### config.mk
export PLATFORM = ihp-sg13g2
export DESIGN_NAME = seg7_scan_decoder
export DESIGN_NICKNAME = d
export VERILOG_FILES = /design/src/rtl/seg7_scan_decoder_pkg.sv /design/src/rtl/seg7_scan_decoder_to_hex.sv /design/src/rtl/seg7_scan_decoder.sv
export SDC_FILE = /design/constraint.sdc
export NUM_CORES = 1
export LEC_CHECK = 0
export ABC_AREA = 0
export BUFFER_PORTS_ARGS = -buffer_cell sg13g2_buf_2
export CAP_MARGIN = 20
export CORE_UTILIZATION = 45
export CTS_CLUSTER_DIAMETER = 60
export DETAILED_ROUTE_END_ITERATION = 16
export GPL_ROUTABILITY_DRIVEN = 0
export GPL_TIMING_DRIVEN = 0
export PLACE_DENSITY_LB_ADDON = 0.2
export SLEW_MARGIN = 0
export SYNTH_ARGS = -nofsm -noshare
export SYNTH_HDL_FRONTEND = slang
export SYNTH_SLANG_ARGS = --single-unit
### constraint.sdc
create_clock -name i_clk -period 1.95 [get_ports i_clk]
set_input_delay 0.39 -clock i_clk [delete_from_list [all_inputs] [get_ports i_clk]]
set_output_delay 0.39 -clock i_clk [all_outputs]
set_load 0.01 [all_outputs]
### src/rtl/seg7_scan_decoder_pkg.sv
// Shared 7-segment glyph table (active-low, bit0=a .. bit6=g) and scan FSM states.
// The hex-to-7-seg encoder imports the same constants so both ends stay in step.
package seg7_scan_decoder_pkg;

  localparam logic [6:0] SEG_0     = 7'h40;
  localparam logic [6:0] SEG_1     = 7'h79;
  localparam logic [6:0] SEG_2     = 7'h24;
  localparam logic [6:0] SEG_3     = 7'h30;
  localparam logic [6:0] SEG_4     = 7'h19;
  localparam logic [6:0] SEG_5     = 7'h12;
  localparam logic [6:0] SEG_6     = 7'h02;
  localparam logic [6:0] SEG_7     = 7'h78;
  localparam logic [6:0] SEG_8     = 7'h00;
  localparam logic [6:0] SEG_9     = 7'h10;
  localparam logic [6:0] SEG_A     = 7'h08;
  localparam logic [6:0] SEG_B     = 7'h03;
  localparam logic [6:0] SEG_C     = 7'h46;
  localparam logic [6:0] SEG_D     = 7'h21;
  localparam logic [6:0] SEG_E     = 7'h06;
  localparam logic [6:0] SEG_F     = 7'h0E;
  localparam logic [6:0] SEG_BLANK = 7'h7F;

  typedef enum logic [1:0] {S_IDLE, S_QUAL, S_HOLD} state_e;

endpackage

### src/rtl/seg7_scan_decoder_to_hex.sv
// Combinational glyph decoder: active-low segment pattern -> hex value plus blank/illegal flags.
module seg7_to_hex
  import seg7_scan_decoder_pkg::*;
(
  input  logic [6:0] pat_i,
  output logic [3:0] value_o,
  output logic       blank_o,
  output logic       err_o
);

  always_comb begin
    value_o = 4'h0;
    blank_o = 1'b0;
    err_o   = 1'b0;
    case (pat_i)
      SEG_0:     value_o = 4'h0;
      SEG_1:     value_o = 4'h1;
      SEG_2:     value_o = 4'h2;
      SEG_3:     value_o = 4'h3;
      SEG_4:     value_o = 4'h4;
      SEG_5:     value_o = 4'h5;
      SEG_6:     value_o = 4'h6;
      SEG_7:     value_o = 4'h7;
      SEG_8:     value_o = 4'h8;
      SEG_9:     value_o = 4'h9;
      SEG_A:     value_o = 4'hA;
      SEG_B:     value_o = 4'hB;
      SEG_C:     value_o = 4'hC;
      SEG_D:     value_o = 4'hD;
      SEG_E:     value_o = 4'hE;
      SEG_F:     value_o = 4'hF;
      SEG_BLANK: blank_o = 1'b1;
      default:   err_o   = 1'b1;
    endcase
  end

endmodule

### src/rtl/seg7_scan_decoder.sv
// Snoops multiplexed 7-segment lines, qualifies each digit over STABLE_CYC synced cycles,
// and publishes one decoded frame per complete scan; flags stalls when the scan stops.
module seg7_scan_decoder
  import seg7_scan_decoder_pkg::*;
#(
  parameter int N_DIG       = 2,
  parameter int STABLE_CYC  = 4,
  parameter int TIMEOUT_CYC = 1024
) (
  input  logic                 i_clk,
  input  logic                 i_rst_n,
  input  logic [6:0]           i_seg,
  input  logic [N_DIG-1:0]     i_an,
  output logic [4*N_DIG-1:0]   o_value,
  output logic [N_DIG-1:0]     o_blank,
  output logic                 o_err,
  output logic                 o_valid,
  output logic                 o_stall
);

  localparam int CW = $clog2(STABLE_CYC + 1);
  localparam int TW = $clog2(TIMEOUT_CYC + 1);
  localparam int DW = (N_DIG > 1) ? $clog2(N_DIG) : 1;

  logic [6:0]            seg_s1_q, seg_s2_q;
  logic [N_DIG-1:0]      an_s1_q, an_s2_q;
  logic [N_DIG-1:0]      sel;
  logic                  sel_vld, same, cap, frame, timeout;
  logic [DW-1:0]         idx, d_q, d_d;
  logic [6:0]            pat_q, pat_d;
  logic [CW-1:0]         cnt_q, cnt_d;
  logic [TW-1:0]         stall_q, stall_d;
  state_e                state_q, state_d;

  logic [N_DIG-1:0][3:0] stage_q, stage_d, value_q;
  logic [N_DIG-1:0]      blank_stg_q, blank_stg_d, err_stg_q, err_stg_d, mask_q, mask_d;
  logic [N_DIG-1:0]      blank_q;
  logic                  err_q, valid_q;
  logic [3:0]            dec_value;
  logic                  dec_blank, dec_err;

  // The recorded pattern equals the live one whenever a capture fires, so decode the register.
  seg7_to_hex u_dec (
    .pat_i   (pat_q),
    .value_o (dec_value),
    .blank_o (dec_blank),
    .err_o   (dec_err)
  );

  assign sel     = ~an_s2_q;
  assign sel_vld = ($countones(sel) == 1);

  always_comb begin
    idx = '0;
    for (int i = 0; i < N_DIG; i++)
      if (sel[i]) idx = DW'(i);
  end

  assign same = (idx == d_q) && (seg_s2_q == pat_q);

  always_comb begin
    state_d = state_q;
    cnt_d   = cnt_q;
    d_d     = d_q;
    pat_d   = pat_q;
    cap     = 1'b0;
    case (state_q)
      S_IDLE: begin
        if (sel_vld) begin
          state_d = S_QUAL;
          cnt_d   = CW'(1);
          d_d     = idx;
          pat_d   = seg_s2_q;
        end
      end
      S_QUAL: begin
        if (!sel_vld) begin
          state_d = S_IDLE;
        end else if (same) begin
          if (cnt_q == CW'(STABLE_CYC - 1)) begin
            cap     = 1'b1;
            state_d = S_HOLD;
            cnt_d   = CW'(STABLE_CYC);
          end else begin
            cnt_d = cnt_q + CW'(1);
          end
        end else begin
          cnt_d = CW'(1);
          d_d   = idx;
          pat_d = seg_s2_q;
        end
      end
      S_HOLD: begin
        if (!sel_vld) begin
          state_d = S_IDLE;
        end else if (!same) begin
          state_d = S_QUAL;
          cnt_d   = CW'(1);
          d_d     = idx;
          pat_d   = seg_s2_q;
        end
      end
      default: state_d = S_IDLE;
    endcase
  end

  assign o_stall = (stall_q == TW'(TIMEOUT_CYC));
  assign stall_d = cap ? '0 : (o_stall ? stall_q : stall_q + TW'(1));
  assign timeout = (stall_d == TW'(TIMEOUT_CYC));
  assign frame   = &mask_q;

  // A stalled scan drops any partially assembled frame.
  always_comb begin
    stage_d     = stage_q;
    blank_stg_d = blank_stg_q;
    err_stg_d   = err_stg_q;
    mask_d      = mask_q;
    if (frame || timeout) mask_d = '0;
    if (frame) err_stg_d = '0;
    if (cap) begin
      stage_d[d_q]     = dec_value;
      blank_stg_d[d_q] = dec_blank;
      err_stg_d[d_q]   = dec_err;
      mask_d[d_q]      = 1'b1;
    end
  end

  always_ff @(posedge i_clk or negedge i_rst_n) begin
    if (!i_rst_n) begin
      seg_s1_q    <= '1;
      seg_s2_q    <= '1;
      an_s1_q     <= '1;
      an_s2_q     <= '1;
      state_q     <= S_IDLE;
      cnt_q       <= '0;
      d_q         <= '0;
      pat_q       <= '0;
      stall_q     <= '0;
      stage_q     <= '0;
      blank_stg_q <= '0;
      err_stg_q   <= '0;
      mask_q      <= '0;
      value_q     <= '0;
      blank_q     <= '0;
      err_q       <= 1'b0;
      valid_q     <= 1'b0;
    end else begin
      seg_s1_q    <= i_seg;
      seg_s2_q    <= seg_s1_q;
      an_s1_q     <= i_an;
      an_s2_q     <= an_s1_q;
      state_q     <= state_d;
      cnt_q       <= cnt_d;
      d_q         <= d_d;
      pat_q       <= pat_d;
      stall_q     <= stall_d;
      stage_q     <= stage_d;
      blank_stg_q <= blank_stg_d;
      err_stg_q   <= err_stg_d;
      mask_q      <= mask_d;
      valid_q     <= frame;
      if (frame) begin
        value_q <= stage_q;
        blank_q <= blank_stg_q;
        err_q   <= |err_stg_q;
      end
    end
  end

  assign o_value = value_q;
  assign o_blank = blank_q;
  assign o_err   = err_q;
  assign o_valid = valid_q;

endmodule

# Word-level counts from Yosys, hierarchy flattened
# Index checks and enable logic that the tools add are counted.
# Widths: inputs -> output; s select.
# word_totals
register_bits,68
inputBits,11
output_inout_bits,13
word_cells,116
# classes
n_addsub,3
magnitude_cmp,2
eq_ne,33
muxes,43
bitwise_logic,2
reduce_logical,14
# op_table
cell,n
$pmux 4 s15,1
$eq 7x7->1 const B,5
$eq 11x11->1 const B,2
$mux 11,2
$eq 7x5->1 const B,3
$eq 7x6->1 const B,3
$mux 7,3
$mux 2,10
$mux 3,6
$reduce_or 17->1,1
$eq 7x2->1 const B,2
$eq 7x4->1 const B,2
$pmux 7 s2,1
$add 11x1->11 const B,1
$mux 1,11
$ne 2x2->1 const B,5
$ne 3x3->1 const B,3
$pmux 3 s3,1
$bwmux 8,1
$reduce_and 4->1,2
$eq 7x3->1 const B,1
$eq 7x7->1,1
$logic_not 7->1,1
$pmux 2 s3,1
other kinds (24),28

# Longest topological paths before layout
# Gate-level depths: netlist of the first run.
# depth
ltp_word,13
mapped_depth,8
ltp_nobuf,6

# Hierarchy
# Synthesis of the first run repeated with hierarchy kept, for this count alone.
# unflattened
hier_cells,293
area_unflattened_um2,5733.4
# by_module_without_submodules
mod,n_inst,cells_per_inst,area_each_um2,seq_area_each_um2
seg7_scan_decoder,1,229,5100.2,3331.2
seg7_to_hex,1,64,633.1,0.0

# Least setup slack after synthesis of the first run
# No wires, ideal clock.
# synth_path
path_type,reg2reg
from,reg pat_q[1]
to,reg pat_q[4]
setup_time_ns,0.122
arrival_time_ns,1.206
required_time_ns,1.828
slack_ns,0.622
path_stages_with_launch,8
path_buffers,1
period_less_slack_ns,1.328
cell_sequence,dfrbpq_1 buf_4 xor2_1 nand4_1 nor2_2 a21oi_1 nand2_2 mux2_1
# synth_via
elab_chain_len,4
# synth_lines
item,line_no,rtl
"start, declared",seg7_scan_decoder.sv:30,"logic [6:0] pat_q, pat_d;"
"start signal, assigned",seg7_scan_decoder.sv:155,pat_q <= pat_d;
$eq 7x7->1,seg7_scan_decoder.sv:59,assign same = (idx == d_q) && (seg_s2_q == pat_q);
$logic_and 1x1->1,seg7_scan_decoder.sv:59,
$ne 2x2->1 (no line),--,
$reduce_and 4->1 (no line),--,
# No other way between the ends.
# A chain may end at the register's enable or synchronous reset.

# Worst setup path after layout of the first run
# layout_path
from,reg pat_q[1]
to,reg pat_q[5]
# Same word-level chain as after synthesis.

==> run_results.csv, run 1 <==
group,metric,value,unit
run_status,status,"complete, but fails checks",
run_status,violations,"fanout limit",
clock_network,worstSkewPairLatency,0.34,ns
logic_synthesis,synth_area,5720,um2
die,design.die.area,21800,um2
drt,drc,0,
die,rows,29,
global_routing,grt_remaining_overflow,0,
pwr,pwr-share-comb,7.7,%
timing,worst-slew-pin-transition,0.296,ns
die,dieWidth,148,um
logic_synthesis,synth_top_area_share,58.3,%
global_routing,grt_antenna_before_repair,0,
pwr,sequential_cell_fraction_of_total_power,60.6,%
timing,grt_setup_unrepaired,"no",
critical_path,start_kind,"flip-flop",
critical_path,crit_path_max_fanout,8,
pwr,internal_power,2.68,mW
die,core_region_area,12300,um2
min_path,worstHoldStart,"i_seg[3]",
logic_synthesis,post_synth_most_frequent_cells,"sg13g2_dfrbpq_1, sg13g2_nor2_1, sg13g2_inv_1",
pwr,share_clk_of_total_power,31.7,%
logic_synthesis,syn-instance-count,301,
place,place.port_buffers,23,
pwr,p_sw,571,uW
logic_synthesis,synth-warning-count,1,
min_path,hold-path-endpoint,"seg_s1_q[3]$_DFF_PN1_",
logic_synthesis,mappedNetlistNets,312,
timing,clock_skew,0.00386,ns
timing,fanout_violations,1,
drt,drt_first_iter_violations,225,
logic_synthesis,synth_ff_type,"sg13g2_dfrbpq_1",
timing,totalNegativeSetupSlack,0,ns
critical_path,worst_r2r_path_depth,8,
drt,postRouteAntennaNets,0,
critical_path,r2r_start,"pat_q[1]$_DFFE_PN0P_",
timing,report.final.slew_viol_count,0,
pwr,cellLeakagePower,394,nW
drt,avgRoutedWirePerCell,21.7,um
critical_path,critical_path.endpoint_type,"flip-flop",
layout,final_core_util,53.5,%
timing,slew-limit-headroom,88.2,%
timing,endpoints_failing_setup,0,
layout,multiInputGateArea,2170,um2
timing,finalHoldViolations,0,
global_routing,maximum_number_of_pins_on_one_net_before_global_route_repair,17,
logic_synthesis,sequential_element_share_of_the_synthesized_area,58.3,%
layout,fin_nets,381,
clock_network,cts_tree,"built",
die,nWellTaps,0,
pwr,irDropWorstVdd,0.00519,V
clock_network,clock_sinks,68,
timing,min_period_over_period,89.3,%
die,die_y,148,um
layout,num-fill-cells,683,
die,floorplan.initialDensity,46.4,%
global_routing,grt_use_total,5.67,%
pwr,power_switching_share,17.6,%
critical_path,critical_path_class,"flip-flop to flip-flop",
layout,area_growth,15.2,%
critical_path,worst_r2r_endpoint,"pat_q[5]$_DFFE_PN0P_",
critical_path,r2r_setup_slack,0.21,ns
logic_synthesis,synthMostInstantiatedCell,"sg13g2_dfrbpq_1",
clock_network,max-clock-path-buffers,2,
min_path,class_of_the_worst_hold_path,"input port to flip-flop",
pwr,total_power,3.25,mW
critical_path,worst-endpoint-arrival,1.96,ns
timing,clock.fmax,574,MHz
timing,min_period,1.74,ns
logic_synthesis,synth_cell_type_count,30,
clock_network,ctsHtreeMaxLevel,4,
pwr,p_per_area,493,nW/um2
layout,sequential_cell_area,3330,um2
place,dp_slack,0.0750,ns
logic_synthesis,avgSynthCellArea,19.0,um2
clock_network,root_buffer,"sg13g2_buf_4",
timing,final_critical_path_setup_slack,0.209,ns
drt,post_drt_via_cell_ratio,5.95,
layout,num_antenna_cells,0,
clock_network,cts-buffers-inserted,17,
critical_path,critPathLaunch,"pat_q[1]$_DFFE_PN0P_",
logic_synthesis,synth-seq-cells,68,
logic_synthesis,synth.area.top_cells,"sg13g2_dfrbpq_1, sg13g2_mux2_1, sg13g2_xor2_1, sg13g2_nor2_1, sg13g2_nand2_1",
global_routing,grt_pass1_wl,13800,um
drt,vias,2260,
job,cap_violations,0,
die,top_level_ports,24,
layout,layout-drive-gt1-share,12.9,%
logic_synthesis,synth.largest_area_cell,"sg13g2_dfrbpq_1",
place,dpl.hpwl,5970,um
clock_network,clk_pin_slew,0.03,ns
min_path,timing.hold.worst_path_depth,2,
drt,drt_first_pass_iters,4,
global_routing,first_global_vias,2316,
critical_path,critPathRequiredTime,2.17,ns
drt,routed_wirelength,8260,um
metal layers:
layer   wire (um)  GRT usage [%]
Metal5          0              0
Metal3       3790           8.96
Metal4        168         0.0423
Metal2       4300           14.3
power by group through the flow:
stage / Clock [mW] / Sequential, mW / Combinational [mW]
after floorplan: 0 / 1.98 / 0.169
after global placement: 0 / 1.99 / 0.225
after CTS: 1.05 / 1.97 / 0.247
after detailed placement: 0 / 1.99 / 0.245
after global routing: 1.11 / 1.98 / 0.276
final: 1.03 / 1.97 / 0.249
repair_timing:
item	in CTS	in global routing
resized for setup	0	1
hold buffers	0	0
hold endpoints to repair	0	0
setup buffers	0	3
setup endpoints to repair	0	22
through the flow:
stage | hold slack, ns | std cells | area (um2)
detailed placement | 0.184 | 348 | 6100
CTS | 0.141 | 377 | 6560
floorplan | 0.184 | 301 | 5720
global route | 0.125 | 380 | 6590
global placement | 0.184 | 324 | 5930
finish | 0.158 | 380 | 6590
sequential cells by signal (all words and copies together) (netlist names):
signal / flops
an_s1_q: 2
an_s2_q: 2
blank_stg_q: 2
cnt_q: 3
d_q: 1
err_stg_q: 2
mask_q: 2
o_blank: 2
o_err: 1
o_valid: 1
o_value: 8
pat_q: 7
seg_s1_q: 7
seg_s2_q: 7
stage_q: 8
stall_q: 11
state_q: 2
critical path, stage by stage (launching register included):
cell and delay (ns):
sg13g2_dfrbpq_1 0.17, sg13g2_buf_4 0.09, sg13g2_buf_1 0.17, sg13g2_xor2_1 0.18, sg13g2_nand4_1 0.26, sg13g2_nor2_2 0.22
sg13g2_o21ai_1 0.19, sg13g2_nand2_2 0.15, sg13g2_mux2_1 0.20
placed cells by master, fill, tap and decap left out:
master and instances:
sg13g2_nor2_2 1, sg13g2_nand2_2 3, sg13g2_nor2b_1 8, sg13g2_a21oi_2 1, sg13g2_xor2_1 16, sg13g2_buf_1 35, sg13g2_mux2_1 23, sg13g2_a21oi_1 11
sg13g2_nor4_1 6, sg13g2_nor3_1 11, sg13g2_buf_8 16, sg13g2_a22oi_1 6, sg13g2_nand4_1 6, sg13g2_nor4_2 1, sg13g2_and4_1 2, sg13g2_or2_1 4
sg13g2_buf_4 2, sg13g2_xnor2_1 7, sg13g2_buf_2 25, sg13g2_a21o_1 4, sg13g2_dfrbpq_1 68, sg13g2_o21ai_1 13, sg13g2_and3_1 4, sg13g2_a221oi_1 2
sg13g2_nand3_1 10, sg13g2_or4_1 1, sg13g2_nor2_1 25, sg13g2_nand2_1 21, sg13g2_inv_1 36, sg13g2_nand2b_1 5, sg13g2_nand3b_1 3, sg13g2_and2_1 4
worst max path at each step:
| stage | to | depth (start not counted) |
|---|---|---|
| floorplan | pat_q[4]$_DFFE_PN0P_ | 7 |
| global placement | stage_q[1]$_DFFE_PN0P_ | 6 |
| finish | pat_q[5]$_DFFE_PN0P_ | 8 |
| global route | pat_q[5]$_DFFE_PN0P_ | 8 |
| CTS | stage_q[1]$_DFFE_PN0P_ | 8 |
| detailed placement | stage_q[1]$_DFFE_PN0P_ | 8 |
layout make-up:
class                           count  area share (%)
Sequential cell                    68            50.6
Multi-Input combinational cell    198            33.0
Timing Repair Buffer               50            6.17
Clock buffer                       17            5.95
Inverter                           24            1.98
Buffer                             11            1.35
Clock inverter                     12           0.992
kinds of logic after synthesis:
| logic type | share of synthesized area, % |
|---|---|
| DFF | 58.3 |
| muxes | 7.30 |
| xor gates and xnor gates | 5.84 |
| and+or+nand+nor | 18.2 |
| AOI/OAI and AO/OA | 6.50 |
| buffers and inverters | 3.84 |
(Power assumes the default switching activity.)
==> run 2, diff against run 1 <==
--- a/config.mk
+++ b/config.mk
@@ -12,5 +12,5 @@
 export CTS_CLUSTER_DIAMETER = 60
+export CTS_CLUSTER_SIZE = 5
 export DETAILED_ROUTE_END_ITERATION = 16
 export GPL_ROUTABILITY_DRIVEN = 0
-export GPL_TIMING_DRIVEN = 0
 export PLACE_DENSITY_LB_ADDON = 0.2
--- a/constraint.sdc
+++ b/constraint.sdc
@@ -3,2 +3,2 @@
 set_output_delay 0.39 -clock i_clk [all_outputs]
-set_load 0.01 [all_outputs]
+set_load 0.1 [all_outputs]
==> run 2 against run 1 <==
- the run still ends with fanout limit unresolved
- clock-buffer cell count unchanged
- die area unchanged
- total power down 0.41%
- combinational power down 10%
- sequential share of layout area up 0.85 points
- critical path type is now flip-flop to output port
- largest power group unchanged
==> run_results.csv, run 2 (synthesis gave the netlist of run 1 again) <==
group,metric,value,unit
run_status,status,"complete, but fails checks",
run_status,violations,"fanout limit",
global_routing,first_global_vias,2384,
critical_path,start_kind,"flip-flop",
critical_path,crit_path_max_fanout,6,
pwr,irDropWorstVdd,0.00523,V
pwr,share_clk_of_total_power,31.9,%
clock_network,max-clock-path-buffers,2,
clock_network,cts.hold.buffers_added,0,
pwr,p_per_area,499,nW/um2
layout,num-fill-cells,683,
critical_path,worst_path_max_delay_cell,"sg13g2_dfrbpq_1",
timing,grt_setup_unrepaired,"no",
global_routing,grt_pass1_wl,14100,um
timing,worst-slew-pin-transition,0.309,ns
min_path,class_of_the_worst_hold_path,"input port to flip-flop",
global_routing,grt_antenna_before_repair,0,
critical_path,critPathLaunch,"stall_q[4]$_DFF_PN0_",
layout,layout-drive-gt1-share,12.5,%
critical_path,r2r_start,"pat_q[6]$_DFFE_PN0P_",
place,dp_slack,0.415,ns
timing,min_period,1.61,ns
drt,post_drt_via_cell_ratio,6.02,
timing,finalHoldViolations,0,
pwr,internal_power,2.67,mW
clock_network,cts_tree,"built",
timing,clock.fmax,620,MHz
drt,routed_wirelength,8120,um
timing,endpoints_failing_setup,0,
global_routing,grt_remaining_overflow,0,
clock_network,worstSkewPairLatency,0.33,ns
critical_path,cp_cell_sequence,"nor4_1 > and4_1 > buf_2",
critical_path,critPathRequiredTime,1.56,ns
pwr,pwr-share-comb,6.9,%
min_path,worstHoldStart,"i_seg[0]",
layout,fin_nets,368,
clock_network,root_buffer,"sg13g2_buf_4",
die,core_region_area,12300,um2
pwr,sequential_cell_fraction_of_total_power,61.2,%
critical_path,critical_path.endpoint_type,"output port",
layout,num_antenna_cells,0,
die,dieWidth,148,um
pwr,p_sw,568,uW
place,numPlacedInstances,338,
clock_network,clk_pin_slew,0.03,ns
job,cap_violations,0,
pwr,cellLeakagePower,400,nW
drt,vias,2211,
layout,final_core_util,52.6,%
layout,largest_register,"stall_q",
die,die_y,148,um
timing,min_period_over_period,82.8,%
clock_network,cts.repair.resized,0,
layout,final-instance-count-excl-fill,367,
drt,drt_first_iter_violations,162,
timing,fanout_violations,1,
place,place.port_buffers,23,
die,top_level_ports,24,
drt,postRouteAntennaNets,0,
place,dpl.hpwl,5860,um
layout,final_common_cell,"sg13g2_dfrbpq_1",
pwr,total_power,3.23,mW
clock_network,clock_sinks,68,
drt,avgRoutedWirePerCell,22.1,um
clock_network,postCtsSetupRepairBufs,0,
die,nWellTaps,0,
global_routing,maximum_number_of_pins_on_one_net_before_global_route_repair,17,
global_routing,grt_use_total,5.71,%
die,floorplan.initialDensity,46.4,%
die,design.die.area,21800,um2
timing,slew-limit-headroom,87.7,%
pwr,power_switching_share,17.5,%
critical_path,worst-endpoint-arrival,1.22,ns
clock_network,cts-buffers-inserted,17,
critical_path,critical_path_class,"flip-flop to output port",
drt,drt_first_pass_iters,4,
die,rows,29,
critical_path,slowest_delay,0.23,ns
timing,report.final.slew_viol_count,0,
clock_network,ctsHtreeMaxLevel,4,
timing,totalNegativeSetupSlack,0,ns
layout,largest_reg_flops,11,
layout,most_frequent_cells_in_the_layout,"sg13g2_dfrbpq_1, sg13g2_inv_1, sg13g2_nor2_1",
layout,area_growth,13.3,%
timing,clock_skew,0.00558,ns
timing,final_critical_path_setup_slack,0.336,ns
drt,drc,0,
## run 2: power by group through the flow
stage | clock network (mW) | logic (mW) | registers, mW
3_3_place_gp | 0 | 0.219 | 1.99
4_1_cts | 1.05 | 0.223 | 1.98
5_1_grt | 1.12 | 0.252 | 1.99
3_5_place_dp | 0 | 0.221 | 2.00
2_1_floorplan | 0 | 0.169 | 1.98
6_report | 1.03 | 0.223 | 1.98
## run 2: worst paths after layout
check | slack, ns | depth (start not counted) | end
worst max-delay path | 0.34 | 3 | o_stall
worst min-delay path | 0.16 | 2 | seg_s1_q[0]$_DFF_PN1_
worst max register to register | 0.41 | 6 | pat_q[5]$_DFFE_PN0P_
worst min register to register | 0.19 | 0 | seg_s2_q[4]$_DFF_PN1_
max in group asynchronous | 1.14 | 3 | stage_q[2]$_DFFE_PN0P_
min in group asynchronous | 0.30 | 1 | d_q$_DFFE_PN0P_
## run 2: worst max-delay path, delay by kind of cell (launching register included)
kind          cells  cell delay [ns]
simple gates      2             0.43
buf+inv           1             0.23
flops             1             0.23
## run 2: stage by stage
step | hold slack [ns] | cell area [um2]
2_1_floorplan | 0.184 | 5720
3_3_place_gp | 0.184 | 6020
3_5_place_dp | 0.184 | 6020
4_1_cts | 0.148 | 6480
5_1_grt | 0.121 | 6480
6_report | 0.163 | 6480
## run 2: final cells by class
cell class                      instances  area [um2]  area share [%]
Timing Repair Buffer                   48         392            6.05
Clock buffer                           17         392            6.05
Sequential cell                        68        3330            51.4
Clock inverter                         12        65.3            1.01
Inverter                               24         131            2.02
Multi-Input combinational cell        198        2170            33.4
## run 2: routing by layer
| metal | wire length [um] | global-route usage [%] |
|---|---|---|
| Metal5 | 0 | 0 |
| Metal4 | 81 | 0 |
| Metal3 | 3610 | 8.74 |
| Metal2 | 4430 | 14.8 |
==> run 3, diff against run 2 <==
clock period = 1.63 ns   (was 1.95 ns; I/O delays follow)
==> run 3 against run 2 <==
- the flow still finishes with violations (fanout limit)
- sequential power rose by 20%
- cell area rose by 0.59%
- global-route usage rose by 0.087 points
- worst hold slack got worse by 0.069 ns
==> run_results.csv, run 3 (synthesis gave the netlist of run 1 again) <==
group,metric,value,unit
run_status,status,"complete, but fails checks",
run_status,violations,"fanout limit",
layout,final_common_cell,"sg13g2_dfrbpq_1",
global_routing,first_global_vias,2415,
layout,largest_register,"stall_q",
drt,drt_first_iter_violations,147,
critical_path,r2r_start,"pat_q[2]$_DFFE_PN0P_",
die,design.die.area,21800,um2
layout,layout-drive-gt1-share,12.6,%
global_routing,metal2_usage,14.3,%
clock_network,clock_sinks,68,
timing,min_period_over_period,94.4,%
die,floorplan.initialDensity,46.4,%
drt,avgRoutedWirePerCell,22.4,um
timing,totalNegativeSetupSlack,0,ns
clock_network,cts_tree,"built",
clock_network,worstSkewPairLatency,0.34,ns
drt,postRouteAntennaNets,0,
timing,clock_skew,0.00680,ns
pwr,irDropWorstVdd,0.00513,V
die,die_y,148,um
pwr,p_per_area,596,nW/um2
layout,largest_reg_flops,11,
timing,fin_hold_ws,0.0935,ns
timing,clock.fmax,650,MHz
place,dpl.hpwl,6020,um
die,core_region_area,12300,um2
min_path,class_of_the_worst_hold_path,"input port to flip-flop",
place,place.port_buffers,23,
timing,slew-limit-headroom,86.5,%
critical_path,worst_r2r_path_depth,6,
global_routing,grt_antenna_before_repair,0,
layout,most_frequent_cells_in_the_layout,"sg13g2_dfrbpq_1, sg13g2_inv_1, sg13g2_buf_1",
global_routing,grt_use_total,5.80,%
critical_path,critical_path.endpoint_type,"output port",
timing,endpoints_failing_setup,0,
layout,num_antenna_cells,0,
timing,fanout_violations,1,
clock_network,cts-buffers-inserted,17,
drt,post_drt_via_cell_ratio,6.06,
die,dieWidth,148,um
min_path,worstHoldStart,"i_an[0]",
critical_path,critical_path_class,"flip-flop to output port",
die,top_level_ports,24,
timing,finalHoldViolations,0,
global_routing,global_route.peak_usage_layer,"Metal2",
min_path,hold-path-endpoint,"an_s1_q[0]$_DFF_PN1_",
layout,fin_nets,373,
clock_network,ctsHtreeMaxLevel,4,
global_routing,grt_remaining_overflow,0,
job,cap_violations,0,
min_path,timing.hold.worst_path_depth,2,
clock_network,clk_pin_slew,0.03,ns
pwr,cellLeakagePower,399,nW
critical_path,r2r_setup_slack,0.12,ns
place,numPlacedInstances,342,
drt,vias,2254,
global_routing,grt_use_metal4,0,%
critical_path,critPathRequiredTime,1.30,ns
timing,report.final.slew_viol_count,0,
timing,grt_setup_unrepaired,"no",
layout,final-instance-count-excl-fill,372,
timing,min_period,1.54,ns
drt,routed_wirelength,8350,um
timing,worst-slew-pin-transition,0.338,ns
drt,drc,0,
global_routing,grt_pass1_wl,14300,um
critical_path,crit_path_max_fanout,6,
drt,drt_first_pass_iters,4,
die,rows,29,
layout,area_growth,14.0,%
critical_path,worst_r2r_endpoint,"pat_q[3]$_DFFE_PN0P_",
critical_path,start_kind,"flip-flop",
critical_path,worst-endpoint-arrival,1.21,ns
clock_network,max-clock-path-buffers,2,
global_routing,grtUsagemetal3,9.42,%
clock_network,root_buffer,"sg13g2_buf_4",
global_routing,maximum_number_of_pins_on_one_net_before_global_route_repair,17,
die,nWellTaps,0,
[run 3: critical path, cell delays in order (launching register included)]
cell and delay, ns:
sg13g2_dfrbpq_1 0.24, sg13g2_nor4_1 0.19, sg13g2_and4_1 0.22, sg13g2_buf_2 0.23
[run 3: stage by stage]
stage               power, mW  worst slack [ns]  area (um2)  util (%)
finish                   3.89            0.0914        6520      52.9
global route             4.04           0.00249        6520      52.9
CTS                      3.91            0.0704        6510      52.8
detailed placement       2.66             0.106        6050      49.1
global placement         2.65             0.165        6050      49.1
floorplan                2.57             0.237        5720         -
[run 3: cell type report]
cell class,count,area [um2]
flip-flops and latches,68,3330
fillers,667,5800
repair buffers,53,430
clock inverters,12,65.3
clock buffers,17,392
inverters,24,131
multi-input cells,198,2170
[run 3: repair_timing]
item / 4_1_cts / 5_1_grt
hold buffers: 0 / 0
setup buffers: 0 / 1
gates resized for setup: 0 / 0
setup endpoints to repair: 0 / 10
[run 3: worst max path at each step]
stage               slack, ns                 start  cells past startpoint                endpoint
floorplan                0.24  stall_q[4]$_DFF_PN0_                      6     mask_q[0]$_DFF_PN0_
global placement         0.17  pat_q[1]$_DFFE_PN0P_                      6  stage_q[2]$_DFFE_PN0P_
detailed placement       0.11  pat_q[2]$_DFFE_PN0P_                      6  stage_q[1]$_DFFE_PN0P_
CTS                      0.07  stall_q[4]$_DFF_PN0_                      3                 o_stall
global route            0.002  stall_q[4]$_DFF_PN0_                      3                 o_stall
finish                   0.09  stall_q[4]$_DFF_PN0_                      3                 o_stall
[run 3: power breakdown]
group | total (mW) | internal [mW] | switching [mW]
registers | 2.37 | 2.31 | 0.0577
clock network | 1.25 | 0.762 | 0.484
logic | 0.269 | 0.119 | 0.150
[run 3: metal layers]
layer | part of all wire [%] | routed length [um] | vias to the layer above
Metal2 | 53 | 4390 | 1019
Metal1 | - | - | 1210
Metal3 | 46 | 3870 | 25
Metal5 | 0 | 0 | -
Metal4 | 1.1 | 89 | 0
